[src/rtl/mem_block_copier.sv]
// -----------------------------------------------------------------------------
// mem_block_copier
//
// Memory-port initiator that copies a block of bytes from a source address to
// a destination address, one byte at a time. While it is busy the CPU is
// stalled and an external mux, selected by busy, gives this block the data
// memory port. Each byte takes two cycles: READ, where the combinational read
// data is captured, then WRITE, where the memory commits the byte.
//
// Ports:
//   clk        rising-edge clock
//   rst        asynchronous, active-low reset
//   start      one-cycle copy request, sampled only in IDLE
//   abort      cancels an active copy (READ or WRITE only)
//   src_addr   first source byte address
//   dst_addr   first destination byte address
//   length     number of bytes to copy (0 completes with no memory access)
//   mem_addr   registered memory address
//   mem_wdata  registered memory write data
//   mem_we     registered memory write enable, high only in WRITE
//   mem_rdata  combinational memory read data for the current mem_addr
//   busy       high while in READ or WRITE
//   done       one-cycle pulse on normal completion
//   checksum   16-bit running sum of the copied bytes
//
// Build option:
//   MEM_BLOCK_COPIER_CHECKSUM_EN  when defined, checksum accumulates every
//   byte read during a copy (cleared on start). When undefined, checksum is
//   tied to zero and no adder is built.
// -----------------------------------------------------------------------------
module mem_block_copier #(
    parameter int ADDR_W = 13,
    parameter int DATA_W = 8,
    parameter int LEN_W  = 14
) (
    input  logic              clk,
    input  logic              rst,
    input  logic              start,
    input  logic              abort,
    input  logic [ADDR_W-1:0] src_addr,
    input  logic [ADDR_W-1:0] dst_addr,
    input  logic [LEN_W-1:0]  length,
    output logic [ADDR_W-1:0] mem_addr,
    output logic [DATA_W-1:0] mem_wdata,
    output logic              mem_we,
    input  logic [DATA_W-1:0] mem_rdata,
    output logic              busy,
    output logic              done,
    output logic [15:0]       checksum
);

    localparam logic [1:0] IDLE  = 2'd0;
    localparam logic [1:0] READ  = 2'd1;
    localparam logic [1:0] WRITE = 2'd2;
    localparam logic [1:0] DONE  = 2'd3;

    localparam logic [ADDR_W-1:0] ADDR_ONE = ADDR_W'(1);
    localparam logic [LEN_W-1:0]  LEN_ONE  = LEN_W'(1);

    logic [1:0]        state;
    logic [ADDR_W-1:0] srcAddr;
    logic [ADDR_W-1:0] dstAddr;
    logic [LEN_W-1:0]  count;

    // Address increments rely on natural ADDR_W-bit wrap, so the top of
    // memory rolls over to address 0 for both pointers.
    always_ff @(posedge clk or negedge rst) begin
        if (!rst) begin
            state     <= IDLE;
            srcAddr   <= '0;
            dstAddr   <= '0;
            count     <= '0;
            mem_addr  <= '0;
            mem_wdata <= '0;
            mem_we    <= 1'b0;
            busy      <= 1'b0;
            done      <= 1'b0;
        end else begin
            case (state)
                IDLE: begin
                    // start takes priority over abort here; abort is only
                    // meaningful once a copy is running.
                    if (start) begin
                        if (length != '0) begin
                            srcAddr  <= src_addr;
                            dstAddr  <= dst_addr;
                            count    <= length;
                            mem_addr <= src_addr;
                            busy     <= 1'b1;
                            state    <= READ;
                        end else begin
                            done  <= 1'b1;
                            state <= DONE;
                        end
                    end
                end

                READ: begin
                    if (abort) begin
                        mem_we <= 1'b0;
                        busy   <= 1'b0;
                        state  <= IDLE;
                    end else begin
                        mem_wdata <= mem_rdata;
                        mem_addr  <= dstAddr;
                        mem_we    <= 1'b1;
                        state     <= WRITE;
                    end
                end

                WRITE: begin
                    // The write presented this cycle commits at this edge
                    // regardless of abort; the memory samples mem_we now.
                    mem_we  <= 1'b0;
                    count   <= count - LEN_ONE;
                    srcAddr <= srcAddr + ADDR_ONE;
                    dstAddr <= dstAddr + ADDR_ONE;
                    if (abort) begin
                        busy  <= 1'b0;
                        state <= IDLE;
                    end else if (count == LEN_ONE) begin
                        busy  <= 1'b0;
                        done  <= 1'b1;
                        state <= DONE;
                    end else begin
                        mem_addr <= srcAddr + ADDR_ONE;
                        state    <= READ;
                    end
                end

                DONE: begin
                    done  <= 1'b0;
                    state <= IDLE;
                end

                default: begin
                    mem_we <= 1'b0;
                    busy   <= 1'b0;
                    done   <= 1'b0;
                    state  <= IDLE;
                end
            endcase
        end
    end

`ifdef MEM_BLOCK_COPIER_CHECKSUM_EN
    logic [15:0] sumReg;

    // Modulo-2^16 accumulate of one zero-extended data byte.
    function automatic logic [15:0] accumByte(input logic [15:0]       sum,
                                              input logic [DATA_W-1:0] b);
        return sum + {{(16-DATA_W){1'b0}}, b};
    endfunction

    // Accumulates exactly the bytes latched on READ->WRITE edges; the value
    // then holds through done or abort until the next start.
    always_ff @(posedge clk or negedge rst) begin
        if (!rst) begin
            sumReg <= '0;
        end else if (state == IDLE && start) begin
            sumReg <= '0;
        end else if (state == READ && !abort) begin
            sumReg <= accumByte(sumReg, mem_rdata);
        end
    end

    assign checksum = sumReg;
`else
    assign checksum = 16'h0000;
`endif

endmodule
[config.mk]
export PLATFORM = ihp-sg13g2
export DESIGN_NAME = mem_block_copier
export DESIGN_NICKNAME = d
export VERILOG_FILES = /design/src/rtl/mem_block_copier.sv
export SDC_FILE = /design/constraint.sdc
export NUM_CORES = 1
export LEC_CHECK = 0
export BUFFER_PORTS_ARGS = -buffer_cell sg13g2_buf_2
export CAP_MARGIN = 10
export CORE_UTILIZATION = 57
export DETAILED_ROUTE_END_ITERATION = 16
export GPL_TIMING_DRIVEN = 0
export PLACE_DENSITY_LB_ADDON = 0.15
export SLEW_MARGIN = 5
export SYNTH_ARGS = -nofsm -noshare
export SYNTH_HDL_FRONTEND = slang
export SYNTH_SLANG_ARGS = --single-unit
[constraint.sdc]
create_clock -name clk -period 1.34 [get_ports clk]
set_input_delay 0.134 -clock clk [delete_from_list [all_inputs] [get_ports clk]]
set_output_delay 0.134 -clock clk [all_outputs]
set_load 0.05 [all_outputs]
# Word level (Yosys, flattened, before mapping)
# Cells that the tools add are included.
# op_classes
add_sub_neg	3
n_eq_ne	13
muxes	32
bitwise_logic	1
n_reduce_logical	11
# op_table
cell	count
2-to-1 mux 13 bit	7
one-hot mux 13 bit (2 select lines)	2
one-hot mux 13 bit (3 select lines)	1
2-to-1 mux 14 bit	2
one-hot mux 14 bit (2 select lines)	1
adder 13 x 1 -> 13 bit (second input constant)	2
!= test 2 bit (second input constant)	8
== test 14 x 1 -> 1 bit (second input constant)	1
nonzero test 14 bit	1
subtractor 14 x 1 -> 14 bit (second input constant)	1
2-to-1 mux 1 bit	10
2-to-1 mux 2 bit	5
AND reduction 5 bit	2
one-hot mux 2 bit (4 select lines)	1
one-hot mux 1 bit (3 select lines)	2
AND reduction 6 bit	1
nonzero test 3 bit	2
== test 2 bit (second input constant)	2
nonzero test 2 bit	2
!= test 3 bit (second input constant)	1
AND reduction 3 bit	1
== test 2 x 1 -> 1 bit (second input constant)	1
logical NOT 2 bit	1
one-hot mux 1 bit (2 select lines)	1
2 further kinds	2
# word_totals
register_bits	66
in_bits	52
wordCells	69

# Logic depth before layout (Yosys ltp)
# Gate-level depths: netlist of the first run.
# logic_depth
word_depth	4
mapped_depth	9
ltp_nobuf	5

# Worst setup path before layout of the first run
# Ideal clock, no wire load.
# synth_timing
kind	register to register
startpoint	reg count[2]
endpoint	reg mem_addr[10]
setup_time_ps	118
t_arrival_ps	1039
required_time_ps	1222
setup_slack_ps	183
stages_incl_launch_ff	9
cell_sequence	dfrbpq_1 buf_2 or4_1 nor4_2 a21o_1 o21ai_1 buf_4 buf_16 mux2_1
# synth_between
elab_chain_cells	3
# synth_rtl
element	line	rtl
start, declared	63	logic [LEN_W-1:0] count;
start signal, assigned	87	count <= length;
start signal, assigned	115	count <= count - LEN_ONE;
== test 14 x 1 -> 1 bit	121	end else if (count == LEN_ONE) begin
!= test 2 bit (no line)	n/a	
AND reduction 6 bit (no line)	n/a	
end signal, assigned	88	mem_addr <= src_addr;
end signal, assigned	105	mem_addr <= dstAddr;
end signal, assigned	126	mem_addr <= srcAddr + ADDR_ONE;
end, declared	43	output logic [ADDR_W-1:0] mem_addr,
# No other way between the ends.
# A chain may end at the register's enable or synchronous reset.

# Worst setup path in the final report of the first run
# layout_timing
startpoint	reg state[0]
endpoint	reg mem_addr[6]
# layout_between
elab_chain_cells	3
word_cells_on_any_way	11
# layout_rtl
element	line	rtl
start, declared	60	logic [1:0] state;
start signal, assigned	69	state <= IDLE;
start signal, assigned	90	state <= READ;
start signal, assigned	93	state <= DONE;
== test 2 bit (tied with other cells)	79	case (state)
!= test 2 bit (no line) / nonzero test 3 bit (equally long branches)	n/a	
AND reduction 6 bit (no line)	n/a	
# Several ways; a longest one is shown, not always the timed one.

==> flow_metrics.env, run 1 <==
export IMPL_status="finished with violations"
export IMPL_violations="fanout limit, setup timing"
export IMPL_rows=30
export IMPL_place_area_mm2=0.00904
export IMPL_use_metal4_pct=1.05
export IMPL_power_density_mw_per_mm2=748
export IMPL_holdWs_ps=27.4
export IMPL_setup_viol=11
export IMPL_final_hold_violation_count=0
export IMPL_die_width_um=153
export IMPL_drive_above_1_share_pct=23.9
export IMPL_r2r_end="mem_addr[6]"
export IMPL_use_metal2_pct=30.7
export IMPL_syn_to_final_growth_pct=31.3
export IMPL_clockBufferDepth=2
export IMPL_place_inst=660
export IMPL_clk_pin_slew_ps=30
export IMPL_post_dp_hpwl_mm=16.4
export IMPL_synth_xor_area_share_pct=1.47
export IMPL_ys_types=37
export IMPL_synth_seq_cells=66
export IMPL_core_area_mm2=0.0133
export IMPL_cts_tree="built"
export IMPL_fin_crit_sh_pct=103
export IMPL_synth_compound_area_share_pct=20.0
export IMPL_hold_end="dstAddr[4]"
export IMPL_synthMuxAreaShare_pct=9.16
export IMPL_num_vias=4945
export IMPL_switching_share_pct=30.9
export IMPL_hp_class="in2reg"
export IMPL_htree_levels=4
export IMPL_setup_slack_ps=-40.8
export IMPL_pwr_share_clk_pct=20.0
export IMPL_slew_violations=0
export IMPL_well_tap_count=0
export IMPL_fin_setup_tns_ps=-189
export IMPL_num_fill_cells=559
export IMPL_crit_required_ps=1570
export IMPL_pin_count=92
export IMPL_routed_via_density=6.68
export IMPL_critPathMaxFanout=8
export IMPL_root_buffer="buf_4"
export IMPL_synth_area_leader_cell="dfrbpq_1"
export IMPL_p_sw_w=0.00241
export IMPL_pwr_share_seq_pct=47.2
export IMPL_synthCells=525
export IMPL_grt_pass1_vias=4673
export IMPL_r2r_start="state[0]"
export IMPL_slew_headroom_pct=84.6
export IMPL_crit_path_start_kind="register"
export IMPL_routedWlPerCell_um=29.7
export IMPL_io_buffers=74
export IMPL_clock_latency_ps=350
export IMPL_multiInputGateArea_mm2=0.00401
export IMPL_fin_util_pct=78.1
export IMPL_overflow=0
export IMPL_r2r_setup_slack_ps=-40
export IMPL_period_minus_slack_ps=1380
export IMPL_synthSimpleGateAreaFrac_pct=19.3
export IMPL_syn_area_mm2=0.00793
export IMPL_maxCapViolCount=0
export IMPL_antenna_cells=0
export IMPL_synth_top_area_share_pct=40.8
export IMPL_grt_pass1_wl_mm=32.7
export IMPL_nets=780
export IMPL_drc=0
export IMPL_busiest_layer="Metal2"
export IMPL_instances_no_fill=740
export IMPL_rsz0062_at_grt="true"
export IMPL_grt_max_degree=17
export IMPL_worstSetupPathType="reg2reg"
export IMPL_combPwrFrac_pct=32.9
export IMPL_first_iter_violations=601
export IMPL_internal_power_w=0.00538
export IMPL_leakage_nw=267
export IMPL_ant_nets=0
export IMPL_r2r_cells=8
export IMPL_numCtsBuffers=17
export IMPL_synth_avg_cell_area_um2=15.1
export IMPL_clkSinkCount=66
export IMPL_track_usage_pct=12.5
export IMPL_yosysSeqAreaShare_pct=40.8
export IMPL_global_route_usage_metal3_pct=19.7
export IMPL_skew_ps=14.4
export IMPL_vdd_drop_max_uv=13000
export IMPL_antenna_found_initial=0
export IMPL_worstHoldStart="dst_addr[4]"
export IMPL_critPathCaptureType="register"
export IMPL_gp_congestion=0.529
export IMPL_hold_depth=3
export IMPL_drv_fanout=1
export IMPL_drt_pass1_iterations=5
export IMPL_max_clock_freq_mhz=724
export IMPL_synth_area_top_cells="dfrbpq_1, mux2_1, a21oi_1, o21ai_1, nor2_1"
export IMPL_synth_comb_area_leader="compound AO/OA/AOI/OAI gates"
export IMPL_seq_area_mm2=0.00324
export IMPL_critPathArrivalTime_ps=1610
export IMPL_stdcell_area_mm2=0.0104
export IMPL_wirelength_mm=22.0
export IMPL_yosysWarnings=1
export IMPL_tightestPinTransition_ps=386
export IMPL_start_util_pct=59.4
export IMPL_dieArea_mm2=0.0234
export IMPL_dieHeight_um=153
cell usage in the layout (no fill, tap or decap), drive strengths merged:
| cell | count |
|---|---|
| nor3 | 5 |
| o21ai | 55 |
| nand4 | 15 |
| a21o | 10 |
| nor2 | 41 |
| xor2 | 2 |
| dlygate4sd3 | 23 |
| and3 | 5 |
| or4 | 4 |
| nand3 | 21 |
| and4 | 3 |
| and2 | 9 |
| buf | 228 |
| nor4 | 9 |
| nor2b | 8 |
| nand2b | 5 |
| inv | 34 |
| nand3b | 1 |
| tielo | 16 |
| a221oi | 11 |
| xnor2 | 6 |
| a22oi | 17 |
| nand2 | 32 |
| dfrbpq | 66 |
| a21oi | 67 |
| or2 | 7 |
| mux2 | 40 |
cell families (layout without fill, tap and decap cells):
logic type / count (synthesis) / after routing
buf+inv: 85 / 285
xor+xnor: 8 / 8
simple gates: 165 / 165
mux: 40 / 40
flops: 66 / 66
compound gates: 160 / 160
other cells: 1 / 16
power by group through the flow:
stage	clock network, W	logic, W	registers [W]
6_report	0.00155	0.00256	0.00368
3_5_place_dp	0	0.00231	0.00368
3_3_place_gp	0	0.00219	0.00366
5_1_grt	0.00167	0.00273	0.00372
4_1_cts	0.00156	0.00243	0.00367
2_1_floorplan	0	0.00119	0.00407
how the worst max path moves through the flow:
stage | slack, ps | cells past startpoint | endpoint | startpoint
4_1_cts | 2 | 7 | dstAddr[12] | dstAddr[0]
5_1_grt | -100 | 8 | mem_addr[12] | srcAddr[2]
3_5_place_dp | -470 | 11 | mem_addr[11] | length[3]
6_report | -40 | 8 | mem_addr[6] | state[0]
3_3_place_gp | -100 | 9 | mem_addr[10] | length[3]
2_1_floorplan | 180 | 8 | mem_addr[10] | count[2]
per-stage QoR:
stage	setup slack (ps)	power, W
global route	-95.7	0.00811
CTS	2.21	0.00766
finish	-40.8	0.00779
detailed placement	-474	0.00599
floorplan	183	0.00526
global placement	-101	0.00585
critical path, cell delays in order, from the launching register on:
cell      delay (ps)
dfrbpq_1         170
buf_2            110
buf_2            100
buf_2            130
buf_1            150
buf_1            260
a22oi_1          130
o21ai_1           90
mux2_1           130
registers in the layout, summed over array words and instances (netlist names):
signal / count
done: 1
srcAddr: 13
mem_addr: 13
state: 2
busy: 1
mem_wdata: 8
dstAddr: 13
mem_we: 1
count: 14
metal layers:
layer	vias to the layer above	share of wire (%)	wire length [um]
Metal1	2311	-	-
Metal2	2269	46	10100
Metal3	356	44	9670
Metal4	9	9.9	2170
Metal5	-	0.28	62
synth_stat cells, drive strengths merged:
cell type	instances
nand3b	1
xnor2	6
nand3	21
or4	4
inv	20
a21o	10
a21oi	67
nand2b	5
and2	9
mux2	40
o21ai	55
or2	7
dfrbpq	66
a221oi	11
xor2	2
nor3	5
tielo	1
and3	5
and4	3
buf	65
nor2b	8
nand2	32
nand4	15
a22oi	17
nor4	9
nor2	41
cell type report:
type / count / area share [%]
Tie cell: 16 / 1.12
Inverter: 20 / 1.13
Clock buffer: 17 / 3.77
Buffer: 63 / 6.15
Multi-Input combinational cell: 373 / 38.5
Timing Repair Buffer: 171 / 17.5
Clock inverter: 14 / 0.732
Sequential cell: 66 / 31.1
what timing repair did:
item                       CTS  global route
gates resized for setup     51            23
setup endpoints to repair   57            47
hold buffers                14             9
hold endpoints to repair    14             9
pin swaps                    9            14
setup buffers               15            15
cloned                       0             0
Note: power is estimated with default switching activity, not from simulation.
==> run 2, diff against run 1 <==
--- a/config.mk
+++ b/config.mk
@@ -7,7 +7,9 @@
 export LEC_CHECK = 0
 export BUFFER_PORTS_ARGS = -buffer_cell sg13g2_buf_2
 export CAP_MARGIN = 10
-export CORE_UTILIZATION = 57
+export CORE_UTILIZATION = 58
+export CTS_BUF_LIST = sg13g2_buf_8
+export CTS_CLUSTER_SIZE = 7
 export DETAILED_ROUTE_END_ITERATION = 16
 export GPL_TIMING_DRIVEN = 0
 export PLACE_DENSITY_LB_ADDON = 0.15
==> run 2 against run 1 <==
  * Worst setup slack gained 60 ps
  * Sequential share of layout area grew 0.75 points
  * Utilization shrank 0.80 points
  * Total power grew 0.57%
  * The flow finishes with violations (fanout limit)
  * Clock skew is essentially flat
==> flow_metrics.env, run 2 (synthesized netlist as in run 1, its figures left out) <==
export IMPL_antenna_found_initial=0
export IMPL_clkSinkCount=66
export IMPL_skew_ps=14.3
export IMPL_slew_violations=0
export IMPL_overflow=0
export IMPL_root_buffer="buf_8"
export IMPL_routed_via_density=6.89
export IMPL_critPathArrivalTime_ps=1440
export IMPL_dieHeight_um=152
export IMPL_fin_util_pct=77.3
export IMPL_fin_total_pwr_w=0.00783
export IMPL_worstSetupPathType="reg2reg"
export IMPL_tightestPinTransition_ps=260
export IMPL_track_usage_pct=12.8
export IMPL_crit_path_top_delay_cell="o21ai_1"
export IMPL_final_common_cell="buf_2"
export IMPL_post_dp_hpwl_mm=16.5
export IMPL_start_util_pct=60.2
export IMPL_hp_class="in2reg"
export IMPL_core_area_mm2=0.0132
export IMPL_hold_depth=3
export IMPL_final_hold_violation_count=0
export IMPL_largest_reg_flops=14
export IMPL_slew_headroom_pct=89.6
export IMPL_instances_no_fill=720
export IMPL_ant_nets=0
export IMPL_setup_viol=0
export IMPL_grt_pass1_vias=4747
export IMPL_numCtsBuffers=17
export IMPL_num_fill_cells=539
export IMPL_violations="fanout limit"
export IMPL_fin_crit_sh_pct=98.6
export IMPL_gp_congestion=0.545
export IMPL_well_tap_count=0
export IMPL_first_iter_violations=606
export IMPL_critPathCaptureType="register"
export IMPL_max_clock_freq_mhz=757
export IMPL_crit_path_start_kind="register"
export IMPL_dieArea_mm2=0.0231
export IMPL_worstHoldStart="src_addr[9]"
export IMPL_r2r_setup_slack_ps=20
export IMPL_fin_setup_tns_ps=0
export IMPL_io_buffers=74
export IMPL_place_inst=659
export IMPL_drt_pass1_iterations=5
export IMPL_rsz0062_at_grt="true"
export IMPL_r2r_cells=8
export IMPL_path_buf_inv=4
export IMPL_r2r_start="count[0]"
export IMPL_period_minus_slack_ps=1320
export IMPL_hold_buffers=0
export IMPL_grt_pass1_wl_mm=33.6
export IMPL_drive_above_1_share_pct=25.4
export IMPL_antenna_cells=0
export IMPL_rows=30
export IMPL_cp_cell_sequence="buf_2 > inv_1 > nor4_2 > a21o_1 > o21ai_1 > buf_4 > buf_16 > mux2_1"
export IMPL_vdd_drop_max_uv=9060
export IMPL_wirelength_mm=22.6
export IMPL_r2r_end="mem_addr[1]"
export IMPL_status="finished with violations"
export IMPL_critPathMaxFanout=8
export IMPL_grt_max_degree=17
export IMPL_pin_count=92
export IMPL_layout_common_cells="buf_2, buf_1, a21oi_1, dfrbpq_1, o21ai_1"
export IMPL_drv_fanout=1
export IMPL_routedWlPerCell_um=31.4
export IMPL_clock_latency_ps=240
export IMPL_crit_required_ps=1450
export IMPL_htree_levels=4
export IMPL_top_register="count"
export IMPL_syn_to_final_growth_pct=28.4
export IMPL_die_width_um=152
export IMPL_clk_pin_slew_ps=30
export IMPL_power_density_mw_per_mm2=770
export IMPL_crit_family="buffers and inverters"
export IMPL_nets=760
export IMPL_hold_end="srcAddr[9]"
export IMPL_leakage_nw=273
export IMPL_drc=0
export IMPL_maxCapViolCount=0
export IMPL_num_vias=4958
export IMPL_clockBufferDepth=2
export IMPL_slowest_delay_ps=220
export IMPL_cts_tree="built"
==> run 2: cell types whose count changed in the layout (fill, tap and decap cells not counted), moves of 2 or more <==
cell           change
dlygate4sd3_1     -23
buf_8             +10
buf_2              -5
dfrbpq_1           -2
dfrbpq_2           +2
==> run 2: stage by stage <==
stage / instance area, um2 / hold slack, ps / setup slack [ps]
after floorplan: 8030 / 231 / 183
after global placement: 8710 / 290 / -109
after detailed placement: 9030 / 303 / -507
after CTS: 9850 / 85.8 / 3.57
after global routing: 10200 / 65.4 / -35.5
final: 10200 / 91.8 / 19.1
==> run 2: worst reg2reg max path, stage delays in order (launching register included) <==
cell and delay [ps]:
dfrbpq_1 170, buf_2 110, inv_1 80, nor4_2 60, a21o_1 140, o21ai_1 220, buf_4 200, buf_16 90
mux2_1 150
==> run 2: report_power, final <==
group	internal, W	switching, W
combinational	0.00102	0.00154
clock	0.000953	0.000621
sequential	0.00342	0.000269
==> run 2: final cells by class <==
type	count	area [um2]	area share [%]
Multi-Input combinational cell	373	4010	39.4
Timing Repair Buffer	154	1590	15.6
Sequential cell	66	3240	31.9
Inverter	20	116	1.14
Clock buffer	17	401	3.94
Clock inverter	14	76.2	0.749
Buffer	60	622	6.12
Tie cell	16	116	1.14
==> run 2: per-layer routing <==
metal | wire length, um | share of wire [%] | GRT usage, % | vias to the layer above
Metal1 | - | - | - | 2270
Metal2 | 10000 | 44 | 31.0 | 2254
Metal3 | 9850 | 44 | 19.8 | 415
Metal4 | 2660 | 12 | 1.81 | 19
Metal5 | 109 | 0.48 | 0 | -
==> run 2: how the worst max path moves through the flow <==
stage | from | to | slack [ps] | cells past startpoint
after floorplan | count[2] | mem_addr[10] | 180 | 8
after global placement | length[3] | mem_addr[12] | -110 | 9
after detailed placement | length[3] | mem_addr[11] | -510 | 11
after CTS | state[0] | mem_addr[11] | 4 | 8
after global routing | state[0] | count[0] | -40 | 9
final | count[0] | mem_addr[1] | 20 | 8
==> run 2: repair_timing <==
| item | 4_1_cts | 5_1_grt |
|---|---|---|
| endpoints found under the setup margin | 57 | 52 |
| setup buffers | 22 | 16 |
| pin swaps | 12 | 16 |
| resized for setup | 53 | 43 |
==> run 3, diff against run 2 <==
--- a/config.mk
+++ b/config.mk
@@ -7,11 +7,10 @@
 export LEC_CHECK = 0
 export BUFFER_PORTS_ARGS = -buffer_cell sg13g2_buf_2
 export CAP_MARGIN = 10
-export CORE_UTILIZATION = 58
+export CORE_UTILIZATION = 62
 export CTS_BUF_LIST = sg13g2_buf_8
 export CTS_CLUSTER_SIZE = 7
 export DETAILED_ROUTE_END_ITERATION = 16
-export GPL_TIMING_DRIVEN = 0
 export PLACE_DENSITY_LB_ADDON = 0.15
 export SLEW_MARGIN = 5
 export SYNTH_ARGS = -nofsm -noshare
==> constraint.sdc (replaced) <==
create_clock -name clk -period 1.6 [get_ports clk]
set_input_delay 0.16 -clock clk [delete_from_list [all_inputs] [get_ports clk]]
set_output_delay 0.16 -clock clk [all_outputs]
set_load 0.05 [all_outputs]
==> run 3 against run 2 <==
  * Critical endpoint is now mem_addr[6]
  * The flow still finishes with violations (fanout limit)
  * Worst setup slack gained 100 ps
  * Critical path type unchanged
  * Count of clock-buffer cells in the layout is the same
  * Register-to-register slack gained 100 ps
  * Largest power group unchanged
  * Utilization shrank 3.9 points
  * First-iteration DRC count shrank 34%
  * Combinational power shrank 34%
  * Design area shrank 11%
  * Wire length shrank 22%
  * Sequential share of layout area grew 3.8 points
  * Fmax shrank 11%
  * Die area shrank 5.0%
  * Sequential power shrank 14%
==> flow_metrics.env, run 3 (synthesized netlist as in run 1, its figures left out) <==
export IMPL_drv_fanout=1
export IMPL_worstSetupPathType="reg2reg"
export IMPL_final_common_cell="buf_2"
export IMPL_cts_tree="built"
export IMPL_critPathMaxFanout=8
export IMPL_endpoint="mem_addr[6]"
export IMPL_combPwrFrac_pct=27.5
export IMPL_pwr_share_seq_pct=51.3
export IMPL_die_width_um=148
export IMPL_num_vias=4342
export IMPL_grt_max_degree=17
export IMPL_clockBufferDepth=2
export IMPL_clk_pin_slew_ps=30
export IMPL_gp_congestion=0.527
export IMPL_dr_wl_metal4_mm=1.15
export IMPL_status="finished with violations"
export IMPL_post_cts_setup_buffers=0
export IMPL_syn_to_final_growth_pct=14.4
export IMPL_routed_via_density=6.73
export IMPL_pwr_share_clk_pct=21.2
export IMPL_largest_reg_flops=14
export IMPL_clkSinkCount=66
export IMPL_hold_buffers=0
export IMPL_num_fill_cells=559
export IMPL_wl_metal2_mm=8.68
export IMPL_wirelength_mm=17.6
export IMPL_setup_slack_ps=121
export IMPL_critPathCaptureType="register"
export IMPL_drt_pass1_iterations=5
export IMPL_nets=685
export IMPL_pin_count=92
export IMPL_numCtsBuffers=17
export IMPL_slew_headroom_pct=83.8
export IMPL_cts_resized=0
export IMPL_post_dp_hpwl_mm=13.8
export IMPL_r2r_cells=6
export IMPL_final_hold_violation_count=0
export IMPL_drc=0
export IMPL_top_register="count"
export IMPL_route_metal3_wl_mm=7.75
export IMPL_dieArea_mm2=0.0219
export IMPL_violations="fanout limit"
export IMPL_well_tap_count=0
export IMPL_r2r_end="mem_addr[6]"
export IMPL_vdd_drop_max_uv=11900
export IMPL_htree_levels=4
export IMPL_switching_share_pct=30.4
export IMPL_grt_pass1_wl_mm=28.2
export IMPL_overflow=0
export IMPL_hp_class="in2reg"
export IMPL_rows=29
export IMPL_period_minus_slack_ps=1480
export IMPL_track_usage_pct=11.2
export IMPL_r2r_setup_slack_ps=120
export IMPL_grt_pass1_vias=4261
export IMPL_rsz0062_at_grt="false"
export IMPL_fin_setup_tns_ps=0
export IMPL_tightestPinTransition_ps=406
export IMPL_layout_common_cells="buf_2, a21oi_1, dfrbpq_1, buf_1, o21ai_1"
export IMPL_r2r_start="count[6]"
export IMPL_dieHeight_um=148
export IMPL_crit_start="count[6]"
export IMPL_power_density_mw_per_mm2=680
export IMPL_place_ws_ps=78.6
export IMPL_drive_above_1_share_pct=17.1
export IMPL_root_buffer="buf_8"
export IMPL_max_clock_freq_mhz=676
export IMPL_crit_path_start_kind="register"
export IMPL_core_area_mm2=0.0124
export IMPL_maxCapViolCount=0
export IMPL_leakage_nw=267
export IMPL_antenna_cells=0
export IMPL_crit_required_ps=1710
export IMPL_routedWlPerCell_um=27.3
export IMPL_clock_latency_ps=230
export IMPL_start_util_pct=64.1
export IMPL_p_sw_w=0.00188
export IMPL_antenna_found_initial=0
export IMPL_critPathArrivalTime_ps=1590
export IMPL_ant_nets=0
export IMPL_internal_power_w=0.00429
export IMPL_fin_crit_sh_pct=92.4
export IMPL_skew_ps=4.93
export IMPL_slew_violations=0
export IMPL_first_iter_violations=401
export IMPL_setup_viol=0
export IMPL_io_buffers=75
## run 3: per-stage QoR
stage	hold slack, ps	cell area (um2)	total power, W	util [%]	cells
after floorplan	257	8030	0.00440	-	540
after global placement	289	8590	0.00481	69.5	614
after detailed placement	302	8590	0.00486	69.5	614
after CTS	111	9070	0.00617	73.3	645
after global routing	105	9070	0.00645	73.3	645
final	125	9070	0.00617	73.3	645
## run 3: layout make-up
type	count	area [um2]	share of cell area, %
inverters	20	111	1.22
clock buffers	17	401	4.42
multi-input cells	373	3950	43.6
repair buffers	139	1180	13.0
tie cells	16	116	1.28
flip-flops and latches	66	3230	35.7
clock inverters	14	76.2	0.840
## run 3: worst min path at each step
stage	startpoint	endpoint	slack, ps	cells after the start
6_report	mem_rdata[4]	mem_wdata[4]	130	2
3_3_place_gp	done	done	290	2
3_5_place_dp	done	done	300	2
4_1_cts	mem_rdata[1]	mem_wdata[1]	110	2
2_1_floorplan	rst	busy	260	0
5_1_grt	mem_rdata[7]	mem_wdata[7]	100	2
## run 3: worst max-delay path, cell delays in order (launching register included)
cell and delay, ps:
dfrbpq_1 210, nor4_2 300, and2_1 180, a21o_1 140, o21ai_1 220, buf_4 170
mux2_1 140
## run 3: power by group through the flow
| stage | Sequential [W] | Combinational (W) | Clock, W |
|---|---|---|---|
| after detailed placement | 0.00318 | 0.00168 | 0 |
| after global routing | 0.00322 | 0.00183 | 0.00140 |
| final | 0.00317 | 0.00170 | 0.00131 |
| after floorplan | 0.00341 | 0.000998 | 0 |
| after CTS | 0.00317 | 0.00169 | 0.00131 |
| after global placement | 0.00317 | 0.00164 | 0 |
## run 3: layer usage
| layer | part of all wire (%) | vias up | track usage [%] |
|---|---|---|---|
| Metal5 | 0.051 | - | 0 |
| Metal4 | 6.5 | 2 | 0.231 |
| Metal3 | 44 | 229 | 17.1 |
| Metal1 | - | 2120 | - |
| Metal2 | 49 | 1991 | 29.1 |
